Note: the PDK is modified. The flow below ran on IHP SG13G2 with a modified .lib file, in which the cells' delays, pin capacitances and power were randomly rescaled. The results are therefore not those of the original IHP SG13G2. The other PDK files (.lef, .gds, wire RC) are unchanged.

[src/rtl/psum_collector_pkg.sv]
// Shared types and constants for the partial-sum collector: layer modes, global stages,
// psum width with its saturation bounds, and the FSM state encoding.
package psum_collector_pkg;

  localparam int PSUM_DATA_SIZE = 16;
  localparam logic [PSUM_DATA_SIZE-1:0] PSUM_MAX = {1'b0, {(PSUM_DATA_SIZE-1){1'b1}}};
  localparam logic [PSUM_DATA_SIZE-1:0] PSUM_MIN = {1'b1, {(PSUM_DATA_SIZE-1){1'b0}}};

  typedef enum logic [1:0] {MODE1, MODE2, MODE3} OP_MODE;
  typedef enum logic [1:0] {STG_IDLE, STG_LOAD, CONV, STG_DONE} OP_STAGE;
  typedef enum logic [1:0] {IDLE, ACCUM, DRAIN} collector_state_t;

  function automatic logic [PSUM_DATA_SIZE-1:0] relu(input logic [PSUM_DATA_SIZE-1:0] v);
    return v[PSUM_DATA_SIZE-1] ? '0 : v;
  endfunction

endpackage

[src/rtl/psum_sat_add.sv]
// Signed adder clamped to the psum range; purely combinational, no backpressure.
module psum_sat_add
  import psum_collector_pkg::*;
(
  input  logic [PSUM_DATA_SIZE-1:0] a,
  input  logic [PSUM_DATA_SIZE-1:0] b,
  output logic [PSUM_DATA_SIZE-1:0] sum
);

  logic [PSUM_DATA_SIZE:0] full;

  assign full = {a[PSUM_DATA_SIZE-1], a} + {b[PSUM_DATA_SIZE-1], b};

  // Top two bits disagree only on signed overflow; the extra bit gives the true sign.
  always_comb begin
    sum = full[PSUM_DATA_SIZE-1:0];
    if (full[PSUM_DATA_SIZE] != full[PSUM_DATA_SIZE-1])
      sum = full[PSUM_DATA_SIZE] ? PSUM_MIN : PSUM_MAX;
  end

endmodule

[src/rtl/psum_collector.sv]
// Accumulates one ofmap row over num_pass passes, then drains it; ack is same-cycle, drain obeys ofmap_ready.
// Define PSUM_COLLECTOR_RELU_EN to clamp negative results to zero on output.
module psum_collector
  import psum_collector_pkg::*;
#(
  parameter int DEPTH   = 16,
  parameter int COL_IDX = 0
) (
  input  logic                      clk,
  input  logic                      rst,
  input  OP_MODE                    mode,
  input  logic                      change_mode,
  input  logic [$clog2(DEPTH):0]    row_len,
  input  logic [3:0]                num_pass,
  input  OP_STAGE                   op_stage,
  input  logic [PSUM_DATA_SIZE-1:0] psum_in,
  input  logic                      psum_valid_in,
  output logic                      psum_ack_out,
  output logic [PSUM_DATA_SIZE-1:0] ofmap_out,
  output logic                      ofmap_valid,
  input  logic                      ofmap_ready,
  output logic                      busy
);

  localparam int AW = $clog2(DEPTH);

  collector_state_t state_q, state_d;

  OP_MODE                    mode_q;
  logic [AW:0]               row_len_q;
  logic [3:0]                num_pass_q;
  logic [AW-1:0]             wr_ptr, rd_ptr;
  logic [3:0]                pass_cnt;
  logic [PSUM_DATA_SIZE-1:0] acc [DEPTH];
  logic [PSUM_DATA_SIZE-1:0] sum_sat;
  logic                      last_px, last_pass, last_rd, accept;
  logic                      unused_cfg;

  // Latched mode and column index are carried for the surrounding array, not used here.
  assign unused_cfg = ^{mode_q, 1'(COL_IDX)};

  assign last_px   = ({1'b0, wr_ptr} == row_len_q - 1'b1);
  assign last_rd   = ({1'b0, rd_ptr} == row_len_q - 1'b1);
  assign last_pass = (pass_cnt == num_pass_q - 4'd1);
  assign accept    = psum_ack_out;

  psum_sat_add u_sat_add (
    .a   (acc[wr_ptr]),
    .b   (psum_in),
    .sum (sum_sat)
  );

  always_ff @(posedge clk or posedge rst) begin
    if (rst) state_q <= IDLE;
    else     state_q <= state_d;
  end

  always_comb begin
    state_d      = state_q;
    psum_ack_out = 1'b0;
    case (state_q)
      IDLE:  if (op_stage == CONV) state_d = ACCUM;
      ACCUM: begin
        psum_ack_out = psum_valid_in && (op_stage == CONV);
        if (psum_ack_out && last_px && last_pass) state_d = DRAIN;
      end
      DRAIN: if (ofmap_ready && last_rd) state_d = IDLE;
      default: state_d = IDLE;
    endcase
    if (change_mode) state_d = IDLE;
  end

  always_ff @(posedge clk or posedge rst) begin
    if (rst) begin
      mode_q     <= MODE1;
      row_len_q  <= (AW+1)'(DEPTH);
      num_pass_q <= 4'd1;
      wr_ptr     <= '0;
      rd_ptr     <= '0;
      pass_cnt   <= '0;
      for (int i = 0; i < DEPTH; i++) acc[i] <= '0;
    end else if (change_mode) begin
      mode_q     <= mode;
      row_len_q  <= row_len;
      num_pass_q <= num_pass;
      wr_ptr     <= '0;
      rd_ptr     <= '0;
      pass_cnt   <= '0;
    end else begin
      case (state_q)
        IDLE: if (op_stage == CONV) begin
          wr_ptr   <= '0;
          pass_cnt <= '0;
        end
        ACCUM: if (accept) begin
          acc[wr_ptr] <= (pass_cnt == 4'd0) ? psum_in : sum_sat;
          if (last_px) begin
            wr_ptr   <= '0;
            pass_cnt <= last_pass ? 4'd0 : pass_cnt + 4'd1;
            if (last_pass) rd_ptr <= '0;
          end else begin
            wr_ptr <= wr_ptr + 1'b1;
          end
        end
        DRAIN: if (ofmap_ready) rd_ptr <= last_rd ? '0 : rd_ptr + 1'b1;
        default: ;
      endcase
    end
  end

  // Output is a mux of registered state, so it is glitch-free and holds while stalled.
  assign ofmap_valid = (state_q == DRAIN);
  assign busy        = (state_q != IDLE);
`ifdef PSUM_COLLECTOR_RELU_EN
  assign ofmap_out   = ofmap_valid ? relu(acc[rd_ptr]) : '0;
`else
  assign ofmap_out   = ofmap_valid ? acc[rd_ptr] : '0;
`endif

endmodule

[config.mk]
export PLATFORM = ihp-sg13g2
export DESIGN_NAME = psum_collector
export DESIGN_NICKNAME = d
export VERILOG_FILES = /design/src/rtl/psum_collector_pkg.sv /design/src/rtl/psum_sat_add.sv /design/src/rtl/psum_collector.sv
export SDC_FILE = /design/constraint.sdc
export NUM_CORES = 1
export LEC_CHECK = 0
export ABC_AREA = 1
export BUFFER_PORTS_ARGS = -buffer_cell sg13g2_buf_2
export CAP_MARGIN = 10
export CORE_ASPECT_RATIO = 2
export CORE_MARGIN = 20
export CORE_UTILIZATION = 46
export CTS_BUF_LIST = sg13g2_buf_4 sg13g2_buf_8
export DETAILED_ROUTE_END_ITERATION = 10
export LIB_FILES = /design/modified/sg13g2_stdcell_typ_1p20V_25C.lib
export PLACE_DENSITY = 0.64
export SLEW_MARGIN = 20
export SYNTH_ARGS = -nofsm -noshare
export SYNTH_HDL_FRONTEND = slang
export SYNTH_HIERARCHICAL = 1
export SYNTH_SLANG_ARGS = --single-unit
[constraint.sdc]
create_clock -name clk -period 8.63 [get_ports clk]
set_input_delay 0.4315 -clock clk [delete_from_list [all_inputs] [get_ports clk]]
set_output_delay 0.4315 -clock clk [all_outputs]
set_load 0.03 [all_outputs]
[ihp-sg13g2_excerpts/config.mk]
# From ihp-sg13g2/config.mk (excerpt)
# The design's config.mk overrides what is set with ?=.
export DONT_USE_CELLS += \
sg13g2_lgcp_1 \
sg13g2_sighold \
sg13g2_slgcp_1 \
sg13g2_dfrbp_2
export IO_PLACER_V ?= Metal2
export IO_PLACER_H ?= Metal3
export CORE_MARGIN ?= 17.5
export PLACE_DENSITY ?= 0.65
export MIN_ROUTING_LAYER    ?= Metal2
export MAX_ROUTING_LAYER    ?= Metal5
[ihp-sg13g2_excerpts/tech.lef]
# From ihp-sg13g2/lef/sg13g2_tech.lef (excerpt)
LAYER Metal2
  TYPE ROUTING ;
  DIRECTION VERTICAL ;
  PITCH 0.48 ;
  WIDTH 0.20 ;
END Metal2
LAYER Metal3
  TYPE ROUTING ;
  DIRECTION HORIZONTAL ;
  PITCH 0.42 ;
  WIDTH 0.20 ;
END Metal3
LAYER Metal4
  TYPE ROUTING ;
  DIRECTION VERTICAL ;
  PITCH 0.48 ;
  WIDTH 0.20 ;
END Metal4
LAYER Metal5
  TYPE ROUTING ;
  DIRECTION HORIZONTAL ;
  PITCH 0.42 ;
  WIDTH 0.20 ;
END Metal5
# From ihp-sg13g2/lef/sg13g2_stdcell.lef (excerpt)
SITE CoreSite
  CLASS CORE ;
  SIZE 0.48 BY 3.78 ;
END CoreSite
[ihp-sg13g2_excerpts/setRC.tcl]
# From ihp-sg13g2/setRC.tcl (excerpt)
# kohm/um and pF/um, for estimates until the routed wires are extracted.
set_layer_rc -layer Metal2 -resistance 2.53519E-03 -capacitance 1.69121E-04
set_layer_rc -layer Metal3 -resistance 1.54329E-03 -capacitance 1.82832E-04
set_layer_rc -layer Metal4 -resistance 6.31424E-04 -capacitance 1.66454E-04
set_layer_rc -layer Metal5 -resistance 6.84051E-04 -capacitance 8.57431E-05
set_wire_rc -signal -resistance 2.07259E-03 -capacitance 1.73072E-04
set_wire_rc -clock -resistance 2.48603E-03 -capacitance 1.44812E-04
[ihp-sg13g2_excerpts/modified/cells.lib]
/* modified .lib (not the original values) */
/* An excerpt, not the whole library; the values are the modified ones that the flow read. It holds,
   for a selection of cell families, the type with the most instances after synthesis (run 1). It
   also covers part of the worst setup path after layout (run 1). Some of that path's arcs have
   their delay table, with only the index points near the path's slews and loads. Of an arc's
   conditions, only those that set its delay on the path are kept. Further tables are examples, with
   their first few index points only. Everything else is left out. */
/* /design/modified/sg13g2_stdcell_typ_1p20V_25C.lib (modified) */
library (sg13g2_stdcell_typ_1p20V_25C) {
  delay_model : table_lookup;
  capacitive_load_unit (1,pf);
  leakage_power_unit : "1pW";
  time_unit : "1ns";
  voltage_unit : "1V";
  nom_voltage : 1.2;
  power_lut_template (POWER_7x7ds1) {
    variable_1 : input_transition_time;
    variable_2 : total_output_net_capacitance;
  }
  lu_table_template (TIMING_DELAY_7x7ds1) {
    variable_1 : input_net_transition;
    variable_2 : total_output_net_capacitance;
  }
  power_lut_template (passive_POWER_7x1ds1) {
    variable_1 : input_transition_time;
  }
  cell (sg13g2_a21oi_2) {
    area : 14.5152;
    pin (Y) {
      direction : "output";
      function : "!((A1*A2)+B1)";
      max_capacitance : 0.6;
      timing () {
        related_pin : "B1";
        timing_sense : negative_unate;
        timing_type : combinational;
        when : "(A1 * !A2)";
        cell_fall (TIMING_DELAY_7x7ds1) {
          index_1 ("0.0186, 0.0966");
          index_2 ("0.001, 0.0468, 0.078");
          values ( \
            "0.0208422, 0.0768662, 0.11286", \
            "0.0410409, 0.124788, 0.163923" \
          );
        }
      }
    }
    pin (A1) {
      direction : "input";
      capacitance : 0.00685939;
      rise_capacitance : 0.00679457;
      fall_capacitance : 0.00692419;
    }
    pin (A2) {
      direction : "input";
      capacitance : 0.00717473;
      rise_capacitance : 0.0072822;
      fall_capacitance : 0.00706726;
    }
    pin (B1) {
      direction : "input";
      capacitance : 0.00665533;
      rise_capacitance : 0.00682235;
      fall_capacitance : 0.0064883;
    }
  }
  cell (sg13g2_a22oi_1) {
    area : 10.8486;
    cell_leakage_power : 131.922;
    pin (Y) {
      direction : "output";
      function : "!((A1*A2)+(B1*B2))";
      max_capacitance : 0.3;
    }
    pin (A1) {
      direction : "input";
      capacitance : 0.00366226;
      rise_capacitance : 0.00363507;
      fall_capacitance : 0.00368945;
    }
    pin (A2) {
      direction : "input";
      capacitance : 0.00365291;
      rise_capacitance : 0.00371353;
      fall_capacitance : 0.00359231;
    }
    pin (B1) {
      direction : "input";
      capacitance : 0.00358469;
      rise_capacitance : 0.00374656;
      fall_capacitance : 0.00342283;
    }
    pin (B2) {
      direction : "input";
      capacitance : 0.00355816;
      rise_capacitance : 0.00363297;
      fall_capacitance : 0.00348336;
    }
  }
  cell (sg13g2_and2_1) {
    area : 9.072;
    cell_leakage_power : 198.158;
    pin (X) {
      direction : "output";
      function : "(A*B)";
      max_capacitance : 0.3;
      timing () {
        related_pin : "A";
        timing_sense : positive_unate;
        timing_type : combinational;
        cell_rise (TIMING_DELAY_7x7ds1) {
          index_1 ("0.0186, 0.0966");
          index_2 ("0.001, 0.0234, 0.039");
          values ( \
            "0.0696124, 0.141836, 0.187724", \
            "0.103412, 0.176657, 0.222466" \
          );
        }
      }
    }
    pin (A) {
      direction : "input";
      capacitance : 0.00305107;
      rise_capacitance : 0.00305324;
      fall_capacitance : 0.00304889;
    }
    pin (B) {
      direction : "input";
      capacitance : 0.00304334;
      rise_capacitance : 0.0031074;
      fall_capacitance : 0.00297929;
    }
  }
  cell (sg13g2_buf_1) {
    area : 7.2576;
    pin (X) {
      direction : "output";
      function : "A";
      max_capacitance : 0.3;
      timing () {
        related_pin : "A";
        timing_sense : positive_unate;
        timing_type : combinational;
        cell_rise (TIMING_DELAY_7x7ds1) {
          index_1 ("0.0186, 0.0966, 0.174, 0.3294");
          index_2 ("0.0234, 0.039, 0.0648");
          values ( \
            "0.121081, 0.166836, 0.24236", \
            "0.156689, 0.202519, 0.277925", \
            "0.179318, 0.22506, 0.300593", \
            "0.212839, 0.258495, 0.333687" \
          );
        }
      }
    }
    pin (A) {
      direction : "input";
      capacitance : 0.00264817;
      rise_capacitance : 0.00268249;
      fall_capacitance : 0.00261384;
    }
  }
  cell (sg13g2_buf_2) {
    area : 9.072;
    cell_leakage_power : 248.717;
    pin (X) {
      direction : "output";
      function : "A";
      max_capacitance : 0.6;
    }
    pin (A) {
      direction : "input";
      capacitance : 0.00306453;
      rise_capacitance : 0.00311571;
      fall_capacitance : 0.00301336;
    }
  }
  cell (sg13g2_dfrbpq_1) {
    area : 48.9888;
    cell_leakage_power : 515.621;
    pin (Q) {
      direction : "output";
      function : "IQ";
      max_capacitance : 0.3;
      timing () {
        related_pin : "CLK";
        timing_sense : non_unate;
        timing_type : rising_edge;
        cell_rise (TIMING_DELAY_7x7ds1) {
          index_1 ("0.0186, 0.0966");
          index_2 ("0.0234, 0.039");
          values ( \
            "0.172814, 0.2066", \
            "0.202568, 0.236445" \
          );
        }
      }
    }
    pin (CLK) {
      direction : "input";
      capacitance : 0.00252041;
      rise_capacitance : 0.00270211;
      fall_capacitance : 0.00230842;
      internal_power () {
        rise_power (passive_POWER_7x1ds1) {
          index_1 ("0.0186, 0.0966");
          values ( \
            "0.00938978, 0.00906142" \
          );
        }
      }
    }
    pin (D) {
      direction : "input";
      capacitance : 0.00129185;
      rise_capacitance : 0.00128267;
      fall_capacitance : 0.00130105;
    }
    pin (RESET_B) {
      direction : "input";
      capacitance : 0.00462886;
      rise_capacitance : 0.0046379;
      fall_capacitance : 0.00462133;
    }
    ff (IQ,IQN) {
      clear : "RESET_B'";
      clocked_on : "CLK";
      next_state : "D";
    }
  }
  cell (sg13g2_inv_1) {
    area : 5.4432;
    cell_leakage_power : 82.5342;
    pin (Y) {
      direction : "output";
      function : "!(A)";
      max_capacitance : 0.3;
      timing () {
        related_pin : "A";
        timing_sense : negative_unate;
        timing_type : combinational;
        cell_rise (TIMING_DELAY_7x7ds1) {
          index_1 ("0.0186, 0.0966");
          index_2 ("0.001, 0.0234");
          values ( \
            "0.01748, 0.0721624", \
            "0.0338584, 0.108272" \
          );
        }
      }
    }
    pin (A) {
      direction : "input";
      capacitance : 0.00301082;
      rise_capacitance : 0.00306516;
      fall_capacitance : 0.0029565;
    }
  }
  cell (sg13g2_mux2_1) {
    area : 18.144;
    cell_leakage_power : 315.314;
    pin (X) {
      direction : "output";
      function : "(!S*A0)+(S*A1)";
      max_capacitance : 0.3;
      timing () {
        related_pin : "A0";
        timing_sense : positive_unate;
        timing_type : combinational;
        cell_rise (TIMING_DELAY_7x7ds1) {
          index_1 ("0.0186, 0.0966");
          index_2 ("0.001, 0.0234, 0.039");
          values ( \
            "0.0575442, 0.108982, 0.141314", \
            "0.0834113, 0.135091, 0.167494" \
          );
        }
      }
      internal_power () {
        related_pin : "S";
        rise_power (POWER_7x7ds1) {
          index_1 ("0.0186, 0.0966");
          index_2 ("0.001, 0.0234, 0.039");
          values ( \
            "0.00953061, 0.00993024, 0.00995911", \
            "0.0094347, 0.00981407, 0.00987539" \
          );
        }
      }
    }
    pin (A0) {
      direction : "input";
      capacitance : 0.00314202;
      rise_capacitance : 0.00319;
      fall_capacitance : 0.00309403;
    }
    pin (A1) {
      direction : "input";
      capacitance : 0.00325961;
      rise_capacitance : 0.0033074;
      fall_capacitance : 0.00321182;
    }
    pin (S) {
      direction : "input";
      capacitance : 0.00570685;
      rise_capacitance : 0.00575915;
      fall_capacitance : 0.00565455;
    }
  }
  cell (sg13g2_nand2_1) {
    area : 7.2576;
    cell_leakage_power : 120.243;
    pin (Y) {
      direction : "output";
      function : "!(A*B)";
      max_capacitance : 0.3;
      timing () {
        related_pin : "B";
        timing_sense : negative_unate;
        timing_type : combinational;
        cell_fall (TIMING_DELAY_7x7ds1) {
          index_1 ("0.0186, 0.0966, 0.174, 0.3294");
          index_2 ("0.001, 0.0234, 0.039");
          values ( \
            "0.0441767, 0.161501, 0.241742", \
            "0.0752149, 0.207976, 0.289205", \
            "0.0932037, 0.247412, 0.332643", \
            "0.11634, 0.311958, 0.407854" \
          );
        }
      }
    }
    pin (A) {
      direction : "input";
      capacitance : 0.00277049;
      rise_capacitance : 0.00281053;
      fall_capacitance : 0.00273045;
    }
    pin (B) {
      direction : "input";
      capacitance : 0.002859;
      rise_capacitance : 0.00297219;
      fall_capacitance : 0.00274579;
    }
  }
  cell (sg13g2_nor2_1) {
    area : 7.2576;
    cell_leakage_power : 57.2172;
    pin (Y) {
      direction : "output";
      function : "!(A+B)";
      max_capacitance : 0.3;
      internal_power () {
        related_pin : "B";
        rise_power (POWER_7x7ds1) {
          index_1 ("0.0186, 0.0966, 0.174");
          index_2 ("0.001, 0.0234, 0.039");
          values ( \
            "0.00184645, 0.0021918, 0.00219388", \
            "0.00177749, 0.00198243, 0.00201179", \
            "0.00190487, 0.00196415, 0.00197988" \
          );
        }
      }
    }
    pin (A) {
      direction : "input";
      capacitance : 0.00361841;
      rise_capacitance : 0.00358449;
      fall_capacitance : 0.00365232;
    }
    pin (B) {
      direction : "input";
      capacitance : 0.00347368;
      rise_capacitance : 0.0035614;
      fall_capacitance : 0.00338595;
    }
  }
  cell (sg13g2_nor2_2) {
    area : 10.8864;
    pin (Y) {
      direction : "output";
      function : "!(A+B)";
      max_capacitance : 0.3;
      timing () {
        related_pin : "B";
        timing_sense : negative_unate;
        timing_type : combinational;
        cell_rise (TIMING_DELAY_7x7ds1) {
          index_1 ("0.0186, 0.0966, 0.174");
          index_2 ("0.0234, 0.039");
          values ( \
            "0.086406, 0.126128", \
            "0.115921, 0.156535", \
            "0.140603, 0.18481" \
          );
        }
      }
    }
    pin (A) {
      direction : "input";
      capacitance : 0.00690595;
      rise_capacitance : 0.00685154;
      fall_capacitance : 0.00696036;
    }
    pin (B) {
      direction : "input";
      capacitance : 0.00666914;
      rise_capacitance : 0.00684383;
      fall_capacitance : 0.00649444;
    }
  }
  cell (sg13g2_o21ai_1) {
    area : 9.072;
    cell_leakage_power : 178.562;
    pin (Y) {
      direction : "output";
      function : "!((A1+A2)*B1)";
      max_capacitance : 0.3;
      timing () {
        related_pin : "B1";
        timing_sense : negative_unate;
        timing_type : combinational;
        when : "(!A1 * A2)";
        cell_rise (TIMING_DELAY_7x7ds1) {
          index_1 ("0.0186, 0.0966, 0.174");
          index_2 ("0.001, 0.0234, 0.039");
          values ( \
            "0.0327641, 0.129829, 0.195189", \
            "0.06249, 0.18407, 0.250851", \
            "0.0781404, 0.229313, 0.301564" \
          );
        }
      }
    }
    pin (A1) {
      direction : "input";
      capacitance : 0.00289953;
      rise_capacitance : 0.00297919;
      fall_capacitance : 0.00281987;
    }
    pin (A2) {
      direction : "input";
      capacitance : 0.00287292;
      rise_capacitance : 0.00303368;
      fall_capacitance : 0.00271215;
    }
    pin (B1) {
      direction : "input";
      capacitance : 0.00276028;
      rise_capacitance : 0.00283767;
      fall_capacitance : 0.00268289;
    }
  }
  cell (sg13g2_or4_1) {
    area : 14.5152;
    cell_leakage_power : 114.18;
    pin (X) {
      direction : "output";
      function : "(A+B+C+D)";
      max_capacitance : 0.3;
      timing () {
        related_pin : "C";
        timing_sense : positive_unate;
        timing_type : combinational;
        cell_rise (TIMING_DELAY_7x7ds1) {
          index_1 ("0.0186, 0.0966, 0.174");
          index_2 ("0.001, 0.0234, 0.039");
          values ( \
            "0.0594204, 0.122434, 0.163483", \
            "0.0966029, 0.160269, 0.201336", \
            "0.121216, 0.186081, 0.227084" \
          );
        }
      }
    }
    pin (A) {
      direction : "input";
      capacitance : 0.00266549;
      rise_capacitance : 0.00267905;
      fall_capacitance : 0.00265192;
    }
    pin (B) {
      direction : "input";
      capacitance : 0.00257206;
      rise_capacitance : 0.00260822;
      fall_capacitance : 0.00253592;
    }
    pin (C) {
      direction : "input";
      capacitance : 0.00253832;
      rise_capacitance : 0.00259083;
      fall_capacitance : 0.00248582;
    }
    pin (D) {
      direction : "input";
      capacitance : 0.00245376;
      rise_capacitance : 0.00256117;
      fall_capacitance : 0.00234635;
    }
  }
  cell (sg13g2_xnor2_1) {
    area : 14.5152;
    cell_leakage_power : 153.866;
    pin (Y) {
      direction : "output";
      function : "!(A^B)";
      max_capacitance : 0.3;
      timing () {
        related_pin : "A";
        timing_sense : non_unate;
        timing_type : combinational;
        cell_rise (TIMING_DELAY_7x7ds1) {
          index_1 ("0.0186, 0.0966");
          index_2 ("0.001, 0.0234");
          values ( \
            "0.0511323, 0.17523", \
            "0.0770215, 0.205468" \
          );
        }
      }
    }
    pin (A) {
      direction : "input";
      capacitance : 0.00713967;
      rise_capacitance : 0.00718182;
      fall_capacitance : 0.00709752;
    }
    pin (B) {
      direction : "input";
      capacitance : 0.00646215;
      rise_capacitance : 0.0064892;
      fall_capacitance : 0.0064351;
    }
  }
}
# results with the modified .lib
# After elaboration in Yosys (flattened, before gate mapping)
# Index checks and enable logic that the tools add are counted.
dict set report word_totals {
  ff_bits 279
  input_bits 34
  output_inout_bits 19
}
dict set report classes {
  addsub 6
  magnitude_cmp 3
  n_eq_ne 14
  n_mux 36
  bitwise 3
  n_reduce_logical 15
}
# cell n
set op_table {}
lappend op_table {{256-bit bitwise mux} 1}
lappend op_table {{16-bit 2-to-1 mux} 9}
lappend op_table {{16-bit binary-select mux with 4-bit select} 2}
lappend op_table {{16-bit demux with 4-bit select} 1}
lappend op_table {{4-bit 2-to-1 mux} 14}
lappend op_table {{4-bit one-hot mux with 2 select lines} 3}
lappend op_table {{16-bit by 16-bit adder with 17-bit output} 1}
lappend op_table {{3-bit != test (second input constant)} 5}
lappend op_table {{4-bit by 1-bit adder with 4-bit output (second input constant)} 3}
lappend op_table {{4-bit by 5-bit == test with 1-bit output} 2}
lappend op_table {{5-bit >= comparator (second input constant)} 2}
lappend op_table {{4-bit NOT with 5-bit output} 2}
lappend op_table {{3-bit AND reduction} 3}
lappend op_table {{2-bit 2-to-1 mux} 4}
lappend op_table {{3-bit by 2-bit != test with 1-bit output (second input constant)} 2}
lappend op_table {{2-bit one-hot mux with 3 select lines} 1}
lappend op_table {{3-bit nonzero test} 2}
lappend op_table {{1-bit logical AND} 5}
lappend op_table {{5-bit by 1-bit less-than comparator with 1-bit output (second input constant)} 1}
lappend op_table {{5-bit AND reduction} 1}
lappend op_table {{5-bit by 1-bit subtractor with 5-bit output (second input constant)} 1}
lappend op_table {{2-bit == test (second input constant)} 2}
lappend op_table {{4-bit == test} 1}
lappend op_table {{4-bit zero test} 1}
lappend op_table {{other kinds (8)} 8}

# Depth between registers and ports, before layout
# Gate-level depths: netlist (run 1).
dict set report depth {
  depth_word 9
  mapped_depth 37
  depth_no_buf 32
}

# Cells and area by module
# The synthesis (run 1) kept the hierarchy.
# mod instances cells_each area_each_um2
set modules_own_cells {}
lappend modules_own_cells {psum_collector 1 1694 28508.0}
lappend modules_own_cells {psum_sat_add 1 151 1418.8}

# Worst setup path after synthesis (run 1)
# Ideal clock, no wire load.
dict set report synth_path {
  kind {register to register}
  startpoint {register wr_ptr[0]}
  endpoint {register acc[108] (netlist bit)}
  arrival_ps 2656
  t_required_ps 8537
  slack_ps 5881
  path_stages_with_launch 37
  period_less_slack_ps 2749
  path_cell_list {dfrbpq_1 > buf_2 > inv_1 > nor2_1 > buf_2 > buf_2 > a22oi_1 > a21oi_1 > or4_1 > and2_1 > a21oi_2 > nor2b_2 > nor2b_2 > nor2b_2 > nor2b_2 > nor3_2 > nor2b_2 > nor3_2 > nor2b_2 > nor2b_2 > nor2b_2 > nor2b_2 > nor2b_2 > nor2b_2 > nor2b_2 > nor3_2 > nor2b_1 > nor2b_2 > nor2b_2 > buf_8 > nor2_1 > nor2_1 > inv_1 > mux2_1 > buf_2 > buf_2 > mux2_1}
}
dict set report synth_via {
  elab_chain_len 9
  word_cells_on_any_way 15
}
# item line_no
set synth_lines {}
lappend synth_lines {{start, declared} psum_collector.sv:32} ;# logic [AW-1:0] wr_ptr, rd_ptr;
lappend synth_lines {{start signal, assigned} psum_collector.sv:102} ;# wr_ptr <= wr_ptr + 1'b1;
lappend synth_lines {{4-bit NOT with 5-bit output (not written as such) (*)} psum_collector.sv:48} ;# .a (acc[wr_ptr]),
lappend synth_lines {{16-bit binary-select mux with 4-bit select (*)} psum_collector.sv:48}
lappend synth_lines {{16-bit 2-to-1 mux (not written as such) (*) (2 in a row)} psum_collector.sv:48}
lappend synth_lines {{16-bit by 16-bit adder with 17-bit output (*)} psum_sat_add.sv:12} ;# assign full = {a[PSUM_DATA_SIZE-1], a} + {b[PSUM_DATA_SIZE-1], b};
lappend synth_lines {{16-bit 2-to-1 mux / 1-bit != test (equally long branches)} {psum_sat_add.sv:18, psum_sat_add.sv:17}}
lappend synth_lines {{16-bit 2-to-1 mux (*)} psum_sat_add.sv:17} ;# if (full[PSUM_DATA_SIZE] != full[PSUM_DATA_SIZE-1])
lappend synth_lines {{named net sum_sat[12]} psum_collector.sv:35} ;# logic [PSUM_DATA_SIZE-1:0] sum_sat;
lappend synth_lines {{16-bit 2-to-1 mux (*)} psum_collector.sv:96} ;# acc[wr_ptr] <= (pass_cnt == 4'd0) ? psum_in : sum_sat;
lappend synth_lines {{256-bit bitwise mux (*)} psum_collector.sv:96}
lappend synth_lines {{end signal, assigned by index} psum_collector.sv:96}
lappend synth_lines {{end, declared} psum_collector.sv:34} ;# logic [PSUM_DATA_SIZE-1:0] acc [DEPTH];
# Mark *: on every way through the listed nets, which the timed path passes. The rest lies on a longest branch. The select of a mux whose other input is x is not followed.
# A chain may end at the register's enable or synchronous reset.

# Final worst setup path (run 1)
dict set report layout_path {
  startpoint {register wr_ptr[0]}
  endpoint {register acc[248] (netlist bit)}
}
# The elaborated chain is that of the path after synthesis.

# The excerpt's cells in the synthesized netlist (run 1)
# cell_type n area_um2
set synth_cell_usage {}
lappend synth_cell_usage {dfrbpq_1 279 13667.9}
lappend synth_cell_usage {nor2_1 274 1988.6}
lappend synth_cell_usage {mux2_1 213 3864.7}
lappend synth_cell_usage {inv_1 173 941.7}
lappend synth_cell_usage {a22oi_1 141 1529.7}
lappend synth_cell_usage {nand2_1 107 776.6}
lappend synth_cell_usage {o21ai_1 87 789.3}
lappend synth_cell_usage {buf_2 76 689.5}
lappend synth_cell_usage {buf_1 31 225.0}
lappend synth_cell_usage {xnor2_1 20 290.3}
lappend synth_cell_usage {nor2_2 19 206.8}
lappend synth_cell_usage {or4_1 16 232.2}
lappend synth_cell_usage {and2_1 6 54.4}
lappend synth_cell_usage {a21oi_2 1 14.5}
lappend synth_cell_usage {{other types (18)} 402 4655.8}
lappend synth_cell_usage {{all cells} 1845 29926.8}

# Cell delays on the worst setup path of the routed design (run 1)
# Loads are pin plus wire capacitance. Wire resistance can move a delay away from a plain table lookup.
dict set report layout_path_start {
  kind {register to register}
  launch_clock_arrival_ns 0.3274
}
# cell_type pins edge_in_out input_wire_delay_ns input_slew_ns fanout load_cap_pF arc_delay_ns t_out_ns
set layout_path_arcs {}
lappend layout_path_arcs {dfrbpq_1 {CLK -> Q} {rise -> rise} 0.0000 0.0330 5 0.0286 0.1894 0.5168}
lappend layout_path_arcs {inv_1 {A -> Y} {rise -> fall} 0.0003 0.0950 3 0.0179 0.0832 0.6003}
lappend layout_path_arcs {nor2_1 {B -> Y} {fall -> rise} 0.0001 0.0657 6 0.0435 0.2651 0.8655}
lappend layout_path_arcs {buf_1 {A -> X} {rise -> rise} 0.0008 0.3184 5 0.0504 0.2876 1.1539}
lappend layout_path_arcs {buf_1 {A -> X} {rise -> rise} 0.0031 0.2214 6 0.0374 0.2303 1.3873}
lappend layout_path_arcs {buf_1 {A -> X} {rise -> rise} 0.0006 0.1663 8 0.0539 0.2653 1.6531}
lappend layout_path_arcs {a22oi_1 {B2 -> Y} {rise -> fall} 0.0014 0.2353 1 0.0046 0.1098 1.7643}
lappend layout_path_arcs {a21oi_1 {A1 -> Y} {fall -> rise} 0.0000 0.0964 1 0.0065 0.1107 1.8750}
lappend layout_path_arcs {or4_1 {C -> X} {rise -> rise} 0.0001 0.0938 2 0.0137 0.1312 2.0064}
lappend layout_path_arcs {and2_1 {A -> X} {rise -> rise} 0.0002 0.0629 2 0.0116 0.1230 2.1296}
lappend layout_path_arcs {a21oi_2 {B1 -> Y} {rise -> fall} 0.0001 0.0617 2 0.0158 0.0550 2.1848}
lappend layout_path_arcs {nor2b_2 {A -> Y} {fall -> rise} 0.0002 0.0735 1 0.0078 0.0582 2.2431}
lappend layout_path_arcs {{[15 not listed]} -- -- -- -- -- -- -- --}
lappend layout_path_arcs {nor2b_2 {A -> Y} {fall -> rise} 0.0000 0.0324 2 0.0118 0.0583 3.1703}
lappend layout_path_arcs {inv_1 {A -> Y} {rise -> fall} 0.0001 0.0572 1 0.0069 0.0397 3.2101}
lappend layout_path_arcs {nor2_2 {B -> Y} {fall -> rise} 0.0000 0.0284 5 0.0304 0.1076 3.3178}
lappend layout_path_arcs {buf_1 {A -> X} {rise -> rise} 0.0006 0.1207 6 0.0306 0.1845 3.5028}
lappend layout_path_arcs {buf_1 {A -> X} {rise -> rise} 0.0005 0.1371 6 0.0429 0.2251 3.7285}
lappend layout_path_arcs {nor2_1 {A -> Y} {rise -> fall} 0.0013 0.1890 1 0.0041 0.0711 3.8008}
lappend layout_path_arcs {inv_1 {A -> Y} {fall -> rise} 0.0000 0.0464 1 0.0043 0.0324 3.8333}
lappend layout_path_arcs {mux2_1 {A0 -> X} {rise -> rise} 0.0000 0.0257 2 0.0222 0.1082 3.9415}
lappend layout_path_arcs {buf_1 {A -> X} {rise -> rise} 0.0010 0.0767 8 0.0417 0.2008 4.1433}
lappend layout_path_arcs {buf_1 {A -> X} {rise -> rise} 0.0012 0.1838 8 0.0374 0.2220 4.3664}
lappend layout_path_arcs {nand2_1 {B -> Y} {rise -> fall} 0.0007 0.1662 1 0.0038 0.1105 4.4776}
lappend layout_path_arcs {o21ai_1 {B1 -> Y} {fall -> rise} 0.0000 0.0637 1 0.0019 0.0543 4.5319}
dict set report layout_path_end {
  arrival_ns 4.5319
  t_required_ns 8.8603
  slack_ns 4.3283
}

# results with the modified .lib
==> results.py, run 1 <==
metrics = {
    "routing": {
        "dr.first_iter.drc_count": 1382,
        "dr_total_vias": 14681,
        "dr.pass1.iters": 6,
        "via_per_inst": 7.29,
        "wl_um": 74000,
        "final_antenna_net_count": 0,
        "drc": 0,
        "wl_per_cell_um": 36.8,
    },
    "yosys": {
        "synth_xor_area_frac": 0.0170,
        "ys_top_cells_by_area": "dfrbpq_1 46%, mux2_1 13%, nor2_1 6.6%",
        "synthCells": 1845,
        "synth-simple-area-share": 0.161,
        "syn-cell-area_um2": 29900,
        "synth-compound-area-share": 0.134,
        "syn-num-nets": 1879,
        "ys_types": 32,
        "yosysTopAreaCell": "dfrbpq_1",
        "yosysSeqAreaShare": 0.457,
        "ys_ff_latch": 279,
        "synth_top_area_frac": 0.457,
        "muxShareOfSynthArea": 0.129,
        "yosysWarnings": 4,
        "synth_comb_area_leader": "simple AND/OR/NAND/NOR gates",
        "avgSynthCellArea_um2": 16.2,
    },
    "layout": {
        "most-common-layout-cells": "279 x dfrbpq_1, 274 x nor2_1, 238 x buf_1",
        "drive_gt1_frac": 0.0765,
        "finalInstanceArea_um2": 31200,
        "num-nets-final": 2043,
        "final_common_cell": "dfrbpq_1",
        "area_growth_syn_to_layout_pct": 4.23,
        "seqCellArea_um2": 13700,
        "n_antenna_cell": 0,
        "nFillCells": 3708,
        "multi_input_area_um2": 13200,
    },
    "floorplan": {
        "die_area_um2": 88300,
        "taps": 0,
        "die_w_um": 220,
        "pin_count": 53,
        "coreArea_um2": 64000,
        "rows": 94,
        "die_h_um": 401,
        "initial_utilization": 0.468,
    },
    "placed_design": {
        "place_ws_ps": 4350,
        "dp_hpwl_um": 56200,
        "io_buffers": 50,
        "place_area_um2": 30000,
        "place_congestion": 0.517,
    },
    "setup_path": {
        "crit_arrival_ps": 4530,
        "endpoint_kind": "flip-flop",
        "setup.worst_path.start_class": "flip-flop",
        "slowest_stage": "buf_1",
        "worstPathMaxFanout": 8,
        "r2r_cells": 38,
        "crit_required_ps": 8860,
        "crit_type": "reg2reg",
        "critPathMaxStageDelay_ps": 290,
        "cp_common_cell": "nor2b_2",
    },
    "clocking": {
        "cts_sinks": 279,
        "ctsHoldBuffers": 0,
        "cts_buffer_depth": 3,
        "clkTransAtPathRegs_ps": 30,
        "htreeDepth": 3,
        "post_cts_resized": 0,
        "numCtsBuffers": 44,
        "cts-root-buf": "buf_8",
        "postCtsSetupRepairBufs": 0,
        "clkLatencyLatePin_ps": 330,
        "cts_tree": "built",
    },
    "sta": {
        "fin_ws_ps": 4330,
        "rsz0062_at_grt": "false",
        "setup_violations": 0,
        "min_period_ps": 4300,
        "finalMaxSlewViolations": 0,
        "relSlewSlack": 0.779,
        "finalCritPeriodShare": 0.498,
        "hold_violations": 0,
        "fmax_ghz": 0.232,
        "drv_fanout": 0,
        "skew_ps": 8.79,
        "tns_ps": 0,
        "tightest_slew_ps": 555,
    },
    "pwr": {
        "ir_worst_vdd_mv": 3.68,
        "power.density_nw_per_um2": 139,
        "p_leak_uw": 1.68,
        "p_total_uw": 4350,
    },
    "global_routing": {
        "grt_first_pass_wirelength_um": 109000,
        "antenna_found_initial": 0,
        "grt_max_degree": 9,
        "grt.total_usage": 0.111,
        "grt_pass1_vias": 13785,
        "grt_overflow_total": 0,
    },
    "min_path": {
        "hold-path-cell-count": 2,
        "hold_class": "in2reg",
    },
    "outcome": {
        "status": "completed",
    },
    "flow_run": {
        "cap_violations": 0,
    },
}
layer usage:
metal,wire length [µm],vias to the layer above,GRT usage
Metal5,81,-,0
Metal4,7920,13,0.0144
Metal3,29600,863,0.155
Metal2,36400,6958,0.290
Metal1,-,6847,-
worst paths after layout:
kind	start	endpoint	slack, ps
setup / recovery	wr_ptr[0]	acc[248]	4330
hold / removal	row_len[4]	row_len_q[4]	240
setup reg to reg	wr_ptr[0]	acc[248]	4330
hold reg to reg	num_pass_q[3]	num_pass_q[3]	250
max in group asynchronous	rst	acc[251]	6850
min in group asynchronous	rst	wr_ptr[1]	320
sequential cells by signal (all words and copies together), names as in the netlist:
name        count
rd_ptr          4
acc           256
row_len_q       5
state_q         2
num_pass_q      4
pass_cnt        4
wr_ptr          4
Yosys cell counts (all sizes together):
library cell	count
nor2	293
dfrbpq	279
mux2	213
inv	180
buf	170
a22oi	141
a21oi	134
nand2	112
o21ai	87
nor3	78
nor2b	41
a221oi	32
nor4	23
xnor2	20
or4	16
xor2	15
and2	6
nand3b	2
nand2b	1
nand3	1
or3	1
report_power, final:
part | internal [µW] | switching (µW)
registers | 1590 | 72.6
clock network | 242 | 338
logic | 566 | 1530
total | 2400 | 1940
critical path: cells and delay by family (launching register included):
family | cells | cell delay [ps]
multiplexers | 1 | 110
flip-flops | 1 | 190
AO/OA/AOI/OAI | 4 | 320
buffers and inverters | 10 | 1770
AND/OR/NAND/NOR | 23 | 1790
final cells by class:
cell class              count  area share
clock buffers              49      0.0370
flip-flops and latches    279       0.438
multi-input cells        1216       0.423
clock inverters             1    0.000174
inverters                 180      0.0319
repair buffers            288      0.0699
metrics by stage:
stage	std cells	util	hold WS, ps
after floorplan	1845	-	235
after global placement	1963	0.470	242
after detailed placement	1963	0.470	246
after CTS	2013	0.488	201
after global routing	2013	0.488	193
final	2013	0.488	237
logic make-up (layout without fill, tap and decap cells):
kind of cell              Yosys count  in the layout
DFF                               279            279
buffers and inverters             350            518
and+or+nand+nor                   574            574
xor gates and xnor gates           35             35
AOI/OAI and AO/OA                 394            394
muxes                             213            213
Note: power is estimated with default switching activity, not from simulation.
==> inputs of run 2 (changes only) <==
--- a/config.mk
+++ b/config.mk
@@ -14,7 +14,7 @@
 export CTS_BUF_LIST = sg13g2_buf_4 sg13g2_buf_8
 export DETAILED_ROUTE_END_ITERATION = 10
 export LIB_FILES = /design/modified/sg13g2_stdcell_typ_1p20V_25C.lib
-export PLACE_DENSITY = 0.64
+export PLACE_DENSITY = 0.66
 export SLEW_MARGIN = 20
 export SYNTH_ARGS = -nofsm -noshare
 export SYNTH_HDL_FRONTEND = slang
==> constraint.sdc (replaced) <==
create_clock -name clk -period 3.9 [get_ports clk]
set_input_delay 0.195 -clock clk [delete_from_list [all_inputs] [get_ports clk]]
set_output_delay 0.195 -clock clk [all_outputs]
set_load 0.03 [all_outputs]
# results with the modified .lib
==> run 2 against run 1 <==
Against the previous run: first-iteration DRC count fell by 12%; sequential share of layout area fell by 0.50 points; clock power rose by 120%; worst setup slack got worse by 3900 ps; largest cell class unchanged.
==> results.py, run 2 (synthesized netlist as in run 1, its figures left out) <==
metrics = {
    "setup_path": {
        "regToRegEndpoint": "acc[202]",
        "reg2reg_from": "wr_ptr[0]",
        "critPathMaxStageDelay_ps": 300,
        "cp_common_cell": "nor2b_2",
        "worstPathMaxFanout": 8,
        "crit_arrival_ps": 3720,
        "endpoint_kind": "flip-flop",
        "crit_required_ps": 4120,
        "slowest_stage": "buf_1",
        "setup.worst_path.start_class": "flip-flop",
        "r2r_cells": 34,
        "reg2reg_slack_ps": 390,
        "crit_type": "reg2reg",
    },
    "pwr": {
        "p_sw_uw": 4340,
        "swShare": 0.446,
        "power.density_nw_per_um2": 308,
        "p_int_uw": 5380,
        "p_comb_frac": 0.486,
        "p_leak_uw": 1.68,
        "sequentialPowerShare": 0.381,
        "ir_worst_vdd_mv": 3.47,
        "p_total_uw": 9710,
        "clkPwrFrac": 0.133,
    },
    "placed_design": {
        "dp_cells": 1979,
        "dp_hpwl_um": 56000,
        "io_buffers": 50,
        "place_congestion": 0.531,
    },
    "sta": {
        "min_period_ps": 3510,
        "skew_ps": 15.0,
        "drv_fanout": 0,
        "setup_violations": 0,
        "tns_ps": 0,
        "finalMaxSlewViolations": 0,
        "hold_violations": 0,
        "tightest_slew_ps": 751,
        "rsz0062_at_grt": "false",
        "fmax_ghz": 0.285,
        "relSlewSlack": 0.700,
        "finalCritPeriodShare": 0.899,
    },
    "clocking": {
        "cts_buffer_depth": 3,
        "clkLatencyLatePin_ps": 340,
        "cts-root-buf": "buf_8",
        "cts_sinks": 279,
        "numCtsBuffers": 44,
        "cts_tree": "built",
        "post_cts_resized": 0,
        "clkTransAtPathRegs_ps": 40,
        "htreeDepth": 3,
    },
    "routing": {
        "wl_per_cell_um": 36.3,
        "dr.pass1.iters": 5,
        "via_per_inst": 7.22,
        "wl_um": 73900,
        "wl_metal2_um": 36300,
        "dr_total_vias": 14706,
        "final_antenna_net_count": 0,
        "wl_metal3_um": 29900,
        "drc": 0,
        "dr.first_iter.drc_count": 1212,
        "dr_wl_metal4_um": 7550,
    },
    "floorplan": {
        "coreArea_um2": 64000,
        "pin_count": 53,
        "die_area_um2": 88300,
        "rows": 94,
        "die_h_um": 401,
        "initial_utilization": 0.468,
        "die_w_um": 220,
        "taps": 0,
    },
    "flow_run": {
        "cap_violations": 0,
    },
    "layout": {
        "top_regs": "acc (256), row_len_q (5)",
        "final_common_cell": "dfrbpq_1",
        "largest_reg_flops": 256,
        "num-nets-final": 2067,
        "layout.cells.non_filler": 2037,
        "drive_gt1_frac": 0.0889,
        "most-common-layout-cells": "279 x dfrbpq_1, 274 x nor2_1, 227 x buf_1",
        "area_growth_syn_to_layout_pct": 5.43,
        "n_antenna_cell": 0,
        "top_register": "acc",
    },
    "outcome": {
        "status": "completed",
    },
    "global_routing": {
        "grt.total_usage": 0.110,
        "grt_overflow_total": 0,
        "antenna_found_initial": 0,
        "grt_first_pass_wirelength_um": 108000,
        "grt_max_degree": 9,
        "grt_pass1_vias": 13817,
    },
    "min_path": {
        "holdPathEnd": "row_len_q[0]",
        "hold_class": "in2reg",
        "hold-path-cell-count": 3,
        "hp-start": "row_len[0]",
    },
}
==> run 2: changes by cell type in the layout (fill, tap and decap cells not counted) <==
cell / change
buf_4: +4
dlygate4sd3_1: +8
buf_8: +3
buf_1: -11
buf_2: +20
==> run 2: how the worst max path moves through the flow <==
| stage | from | endpoint | slack (ps) |
|---|---|---|---|
| 2_1_floorplan | rst | acc[0] | 20 |
| 3_3_place_gp | wr_ptr[1] | acc[181] | 490 |
| 3_5_place_dp | wr_ptr[1] | acc[245] | 420 |
| 4_1_cts | wr_ptr[1] | acc[245] | 390 |
| 5_1_grt | wr_ptr[0] | acc[247] | 20 |
| 6_report | wr_ptr[0] | acc[202] | 390 |
==> run 2: through the flow <==
| step | area (µm²) | utilization | hold slack, ps | setup slack (ps) |
|---|---|---|---|---|
| after floorplan | 29900 | - | 235 | 23.5 |
| after global placement | 30300 | 0.473 | 243 | 495 |
| after detailed placement | 30300 | 0.473 | 244 | 425 |
| after CTS | 31500 | 0.493 | 0.737 | 391 |
| after global routing | 31600 | 0.493 | 5.59 | 24.9 |
| final | 31600 | 0.493 | 45.5 | 395 |
==> run 2: final cells by class <==
type / count / area, µm²
clock buffer: 49 / 1160
clock inverter: 1 / 5.44
fill: 3684 / 32400
inverter: 180 / 996
multi-input combinational: 1216 / 13200
sequential: 279 / 13700
timing repair buffer: 312 / 2540
==> run 2: metal layers <==
metal   part of all wire  vias up  track usage
Metal1                 -     6886            -
Metal2              0.49     6895        0.289
Metal3              0.40      902        0.156
Metal4              0.10       23       0.0116
Metal5            0.0022        -            0
==> run 2: critical path, delay by kind of cell (launching register included) <==
family,cells,cell delay [ps]
AND/OR/NAND/NOR,23,1800
buffers and inverters,6,820
AO/OA/AOI/OAI,4,440
flip-flops,1,190
multiplexers,1,130
==> run 2: what timing repair did <==
item                                   in CTS  in global routing
setup endpoints to repair                   0                  0
hold buffers                                5                  3
setup buffers                               0                  0
endpoints found under the hold margin       5                  3
==> run 2: power groups by stage <==
| stage | Clock [µW] | Sequential [µW] | Combinational [µW] |
|---|---|---|---|
| finish | 1290 | 3700 | 4720 |
| global route | 1390 | 3720 | 5170 |
| CTS | 1280 | 3700 | 4670 |
| detailed placement | 0 | 3730 | 4640 |
| global placement | 0 | 3720 | 4580 |
| floorplan | 0 | 3670 | 3390 |
==> inputs of run 3 (changes only) <==
--- a/config.mk
+++ b/config.mk
@@ -10,11 +10,11 @@
 export CAP_MARGIN = 10
 export CORE_ASPECT_RATIO = 2
 export CORE_MARGIN = 20
-export CORE_UTILIZATION = 46
+export CORE_UTILIZATION = 50
 export CTS_BUF_LIST = sg13g2_buf_4 sg13g2_buf_8
 export DETAILED_ROUTE_END_ITERATION = 10
 export LIB_FILES = /design/modified/sg13g2_stdcell_typ_1p20V_25C.lib
-export PLACE_DENSITY = 0.66
+export PLACE_DENSITY = 0.71
 export SLEW_MARGIN = 20
 export SYNTH_ARGS = -nofsm -noshare
 export SYNTH_HDL_FRONTEND = slang
# results with the modified .lib
==> run 3 against run 2 <==
Against the previous run: flip-flop and latch count is the same; cell count down 0.44%; worst setup slack got worse by 79 ps; clock-buffer cell count unchanged; routed wire length is essentially flat; sequential share of layout area is 0.21 points higher; utilization grew 4.1 points; largest power group unchanged; die area down 6.9%.
==> results.py, run 3 (synthesized netlist as in run 1, its figures left out) <==
metrics = {
    "global_routing": {
        "grt_overflow_total": 0,
        "grt.total_usage": 0.119,
        "grt_max_degree": 9,
        "antenna_found_initial": 0,
        "grt_first_pass_wirelength_um": 109000,
        "grt_pass1_vias": 14082,
    },
    "floorplan": {
        "taps": 0,
        "coreArea_um2": 58800,
        "die_area_um2": 82200,
        "initial_utilization": 0.509,
        "die_h_um": 386,
        "die_w_um": 213,
        "pin_count": 53,
        "rows": 90,
    },
    "layout": {
        "nFillCells": 3321,
        "top_register": "acc",
        "multi_input_area_um2": 13200,
        "top_regs": "acc (256), row_len_q (5)",
        "final_common_cell": "dfrbpq_1",
        "area_growth_syn_to_layout_pct": 4.92,
        "layout.cells.non_filler": 2028,
        "most-common-layout-cells": "279 x dfrbpq_1, 272 x nor2_1, 235 x buf_1",
        "largest_reg_flops": 256,
        "drive_gt1_frac": 0.0838,
        "finalInstanceArea_um2": 31400,
        "seqCellArea_um2": 13700,
        "n_antenna_cell": 0,
        "num-nets-final": 2058,
    },
    "routing": {
        "drc": 0,
        "dr_total_vias": 14845,
        "final_antenna_net_count": 0,
        "wl_um": 73900,
        "wl_per_cell_um": 36.5,
        "via_per_inst": 7.32,
        "dr.first_iter.drc_count": 1389,
        "dr.pass1.iters": 6,
    },
    "clocking": {
        "clkTransAtPathRegs_ps": 30,
        "postCtsSetupRepairBufs": 0,
        "numCtsBuffers": 44,
        "cts_tree": "built",
        "htreeDepth": 3,
        "clkLatencyLatePin_ps": 330,
        "cts_buffer_depth": 3,
        "cts_sinks": 279,
        "cts-root-buf": "buf_8",
    },
    "sta": {
        "finalMaxSlewViolations": 0,
        "min_period_ps": 3580,
        "relSlewSlack": 0.675,
        "rsz0062_at_grt": "false",
        "drv_fanout": 0,
        "fmax_ghz": 0.279,
        "tns_ps": 0,
        "skew_ps": 11.4,
        "hold_violations": 0,
        "finalCritPeriodShare": 0.919,
        "tightest_slew_ps": 816,
        "setup_violations": 0,
    },
    "placed_design": {
        "place_congestion": 0.530,
        "place_area_um2": 30200,
        "dp_hpwl_um": 56500,
        "dp_cells": 1974,
        "io_buffers": 50,
    },
    "setup_path": {
        "crit_type": "reg2reg",
        "crit_required_ps": 4120,
        "slowest_stage": "nor2_1",
        "startpoint": "wr_ptr[1]",
        "endpoint_kind": "flip-flop",
        "setup.worst_path.start_class": "flip-flop",
        "critPathMaxStageDelay_ps": 380,
        "reg2reg_from": "wr_ptr[1]",
        "worstPathMaxFanout": 8,
        "crit_arrival_ps": 3810,
        "cp_common_cell": "nor2b_2",
    },
    "pwr": {
        "power.density_nw_per_um2": 309,
        "p_total_uw": 9710,
        "p_leak_uw": 1.45,
        "ir_worst_vdd_mv": 10.6,
    },
    "min_path": {
        "hp-start": "num_pass[2]",
        "hold_class": "in2reg",
    },
    "flow_run": {
        "cap_violations": 0,
    },
    "outcome": {
        "status": "completed",
    },
}
==> run 3: changes by cell type in the layout (fill, tap and decap cells not counted), sizes merged <==
| cell | change |
|---|---|
| dlygate4sd3 | -4 |
| buf | -5 |
==> run 3: worst paths after layout <==
kind                            endpoint  slack [ps]  cells past startpoint
min in group asynchronous        acc[14]         160                      2
min reg2reg                      acc[89]         250                      1
max                             acc[185]         320                     32
min                        num_pass_q[2]          30                      2
max reg2reg                     acc[185]         320                     32
max in group asynchronous       acc[197]        2540                      7
==> run 3: through the flow <==
stage	utilization	setup slack (ps)	hold slack, ps
6_report	0.534	315	29.7
5_1_grt	0.534	42.5	2.74
4_1_cts	0.534	266	3.94
3_5_place_dp	0.513	284	246
3_3_place_gp	0.513	380	243
2_1_floorplan	-	23.5	235
==> run 3: critical path, delay by kind of cell (launching register included) <==
| kind | cells | cell delay (ps) |
|---|---|---|
| compound gates | 3 | 300 |
| xor+xnor | 1 | 180 |
| buf+inv | 5 | 730 |
| flops | 1 | 190 |
| mux | 1 | 210 |
| simple gates | 22 | 1880 |
==> run 3: routing by layer <==
| metal | GRT usage | wire length, µm |
|---|---|---|
| Metal2 | 0.304 | 35200 |
| Metal3 | 0.153 | 27400 |
| Metal4 | 0.0405 | 11200 |
| Metal5 | 0 | 156 |
==> run 3: cell type report <==
cell class	count	area share
multi-input combinational	1216	0.420
clock inverter	1	0.000173
clock buffer	49	0.0368
timing repair buffer	303	0.0758
sequential	279	0.435
inverter	180	0.0317
==> run 3: what timing repair did <==
item,4_1_cts,5_1_grt
hold buffers,4,0
hold endpoints to repair,4,0
gates resized for setup,0,2
endpoints found under the setup margin,0,9
==> run 3: power by group <==
group	internal, µW	total, µW	switching, µW
sequential	3530	3710	182
combinational	1280	4730	3450
clock	536	1270	735
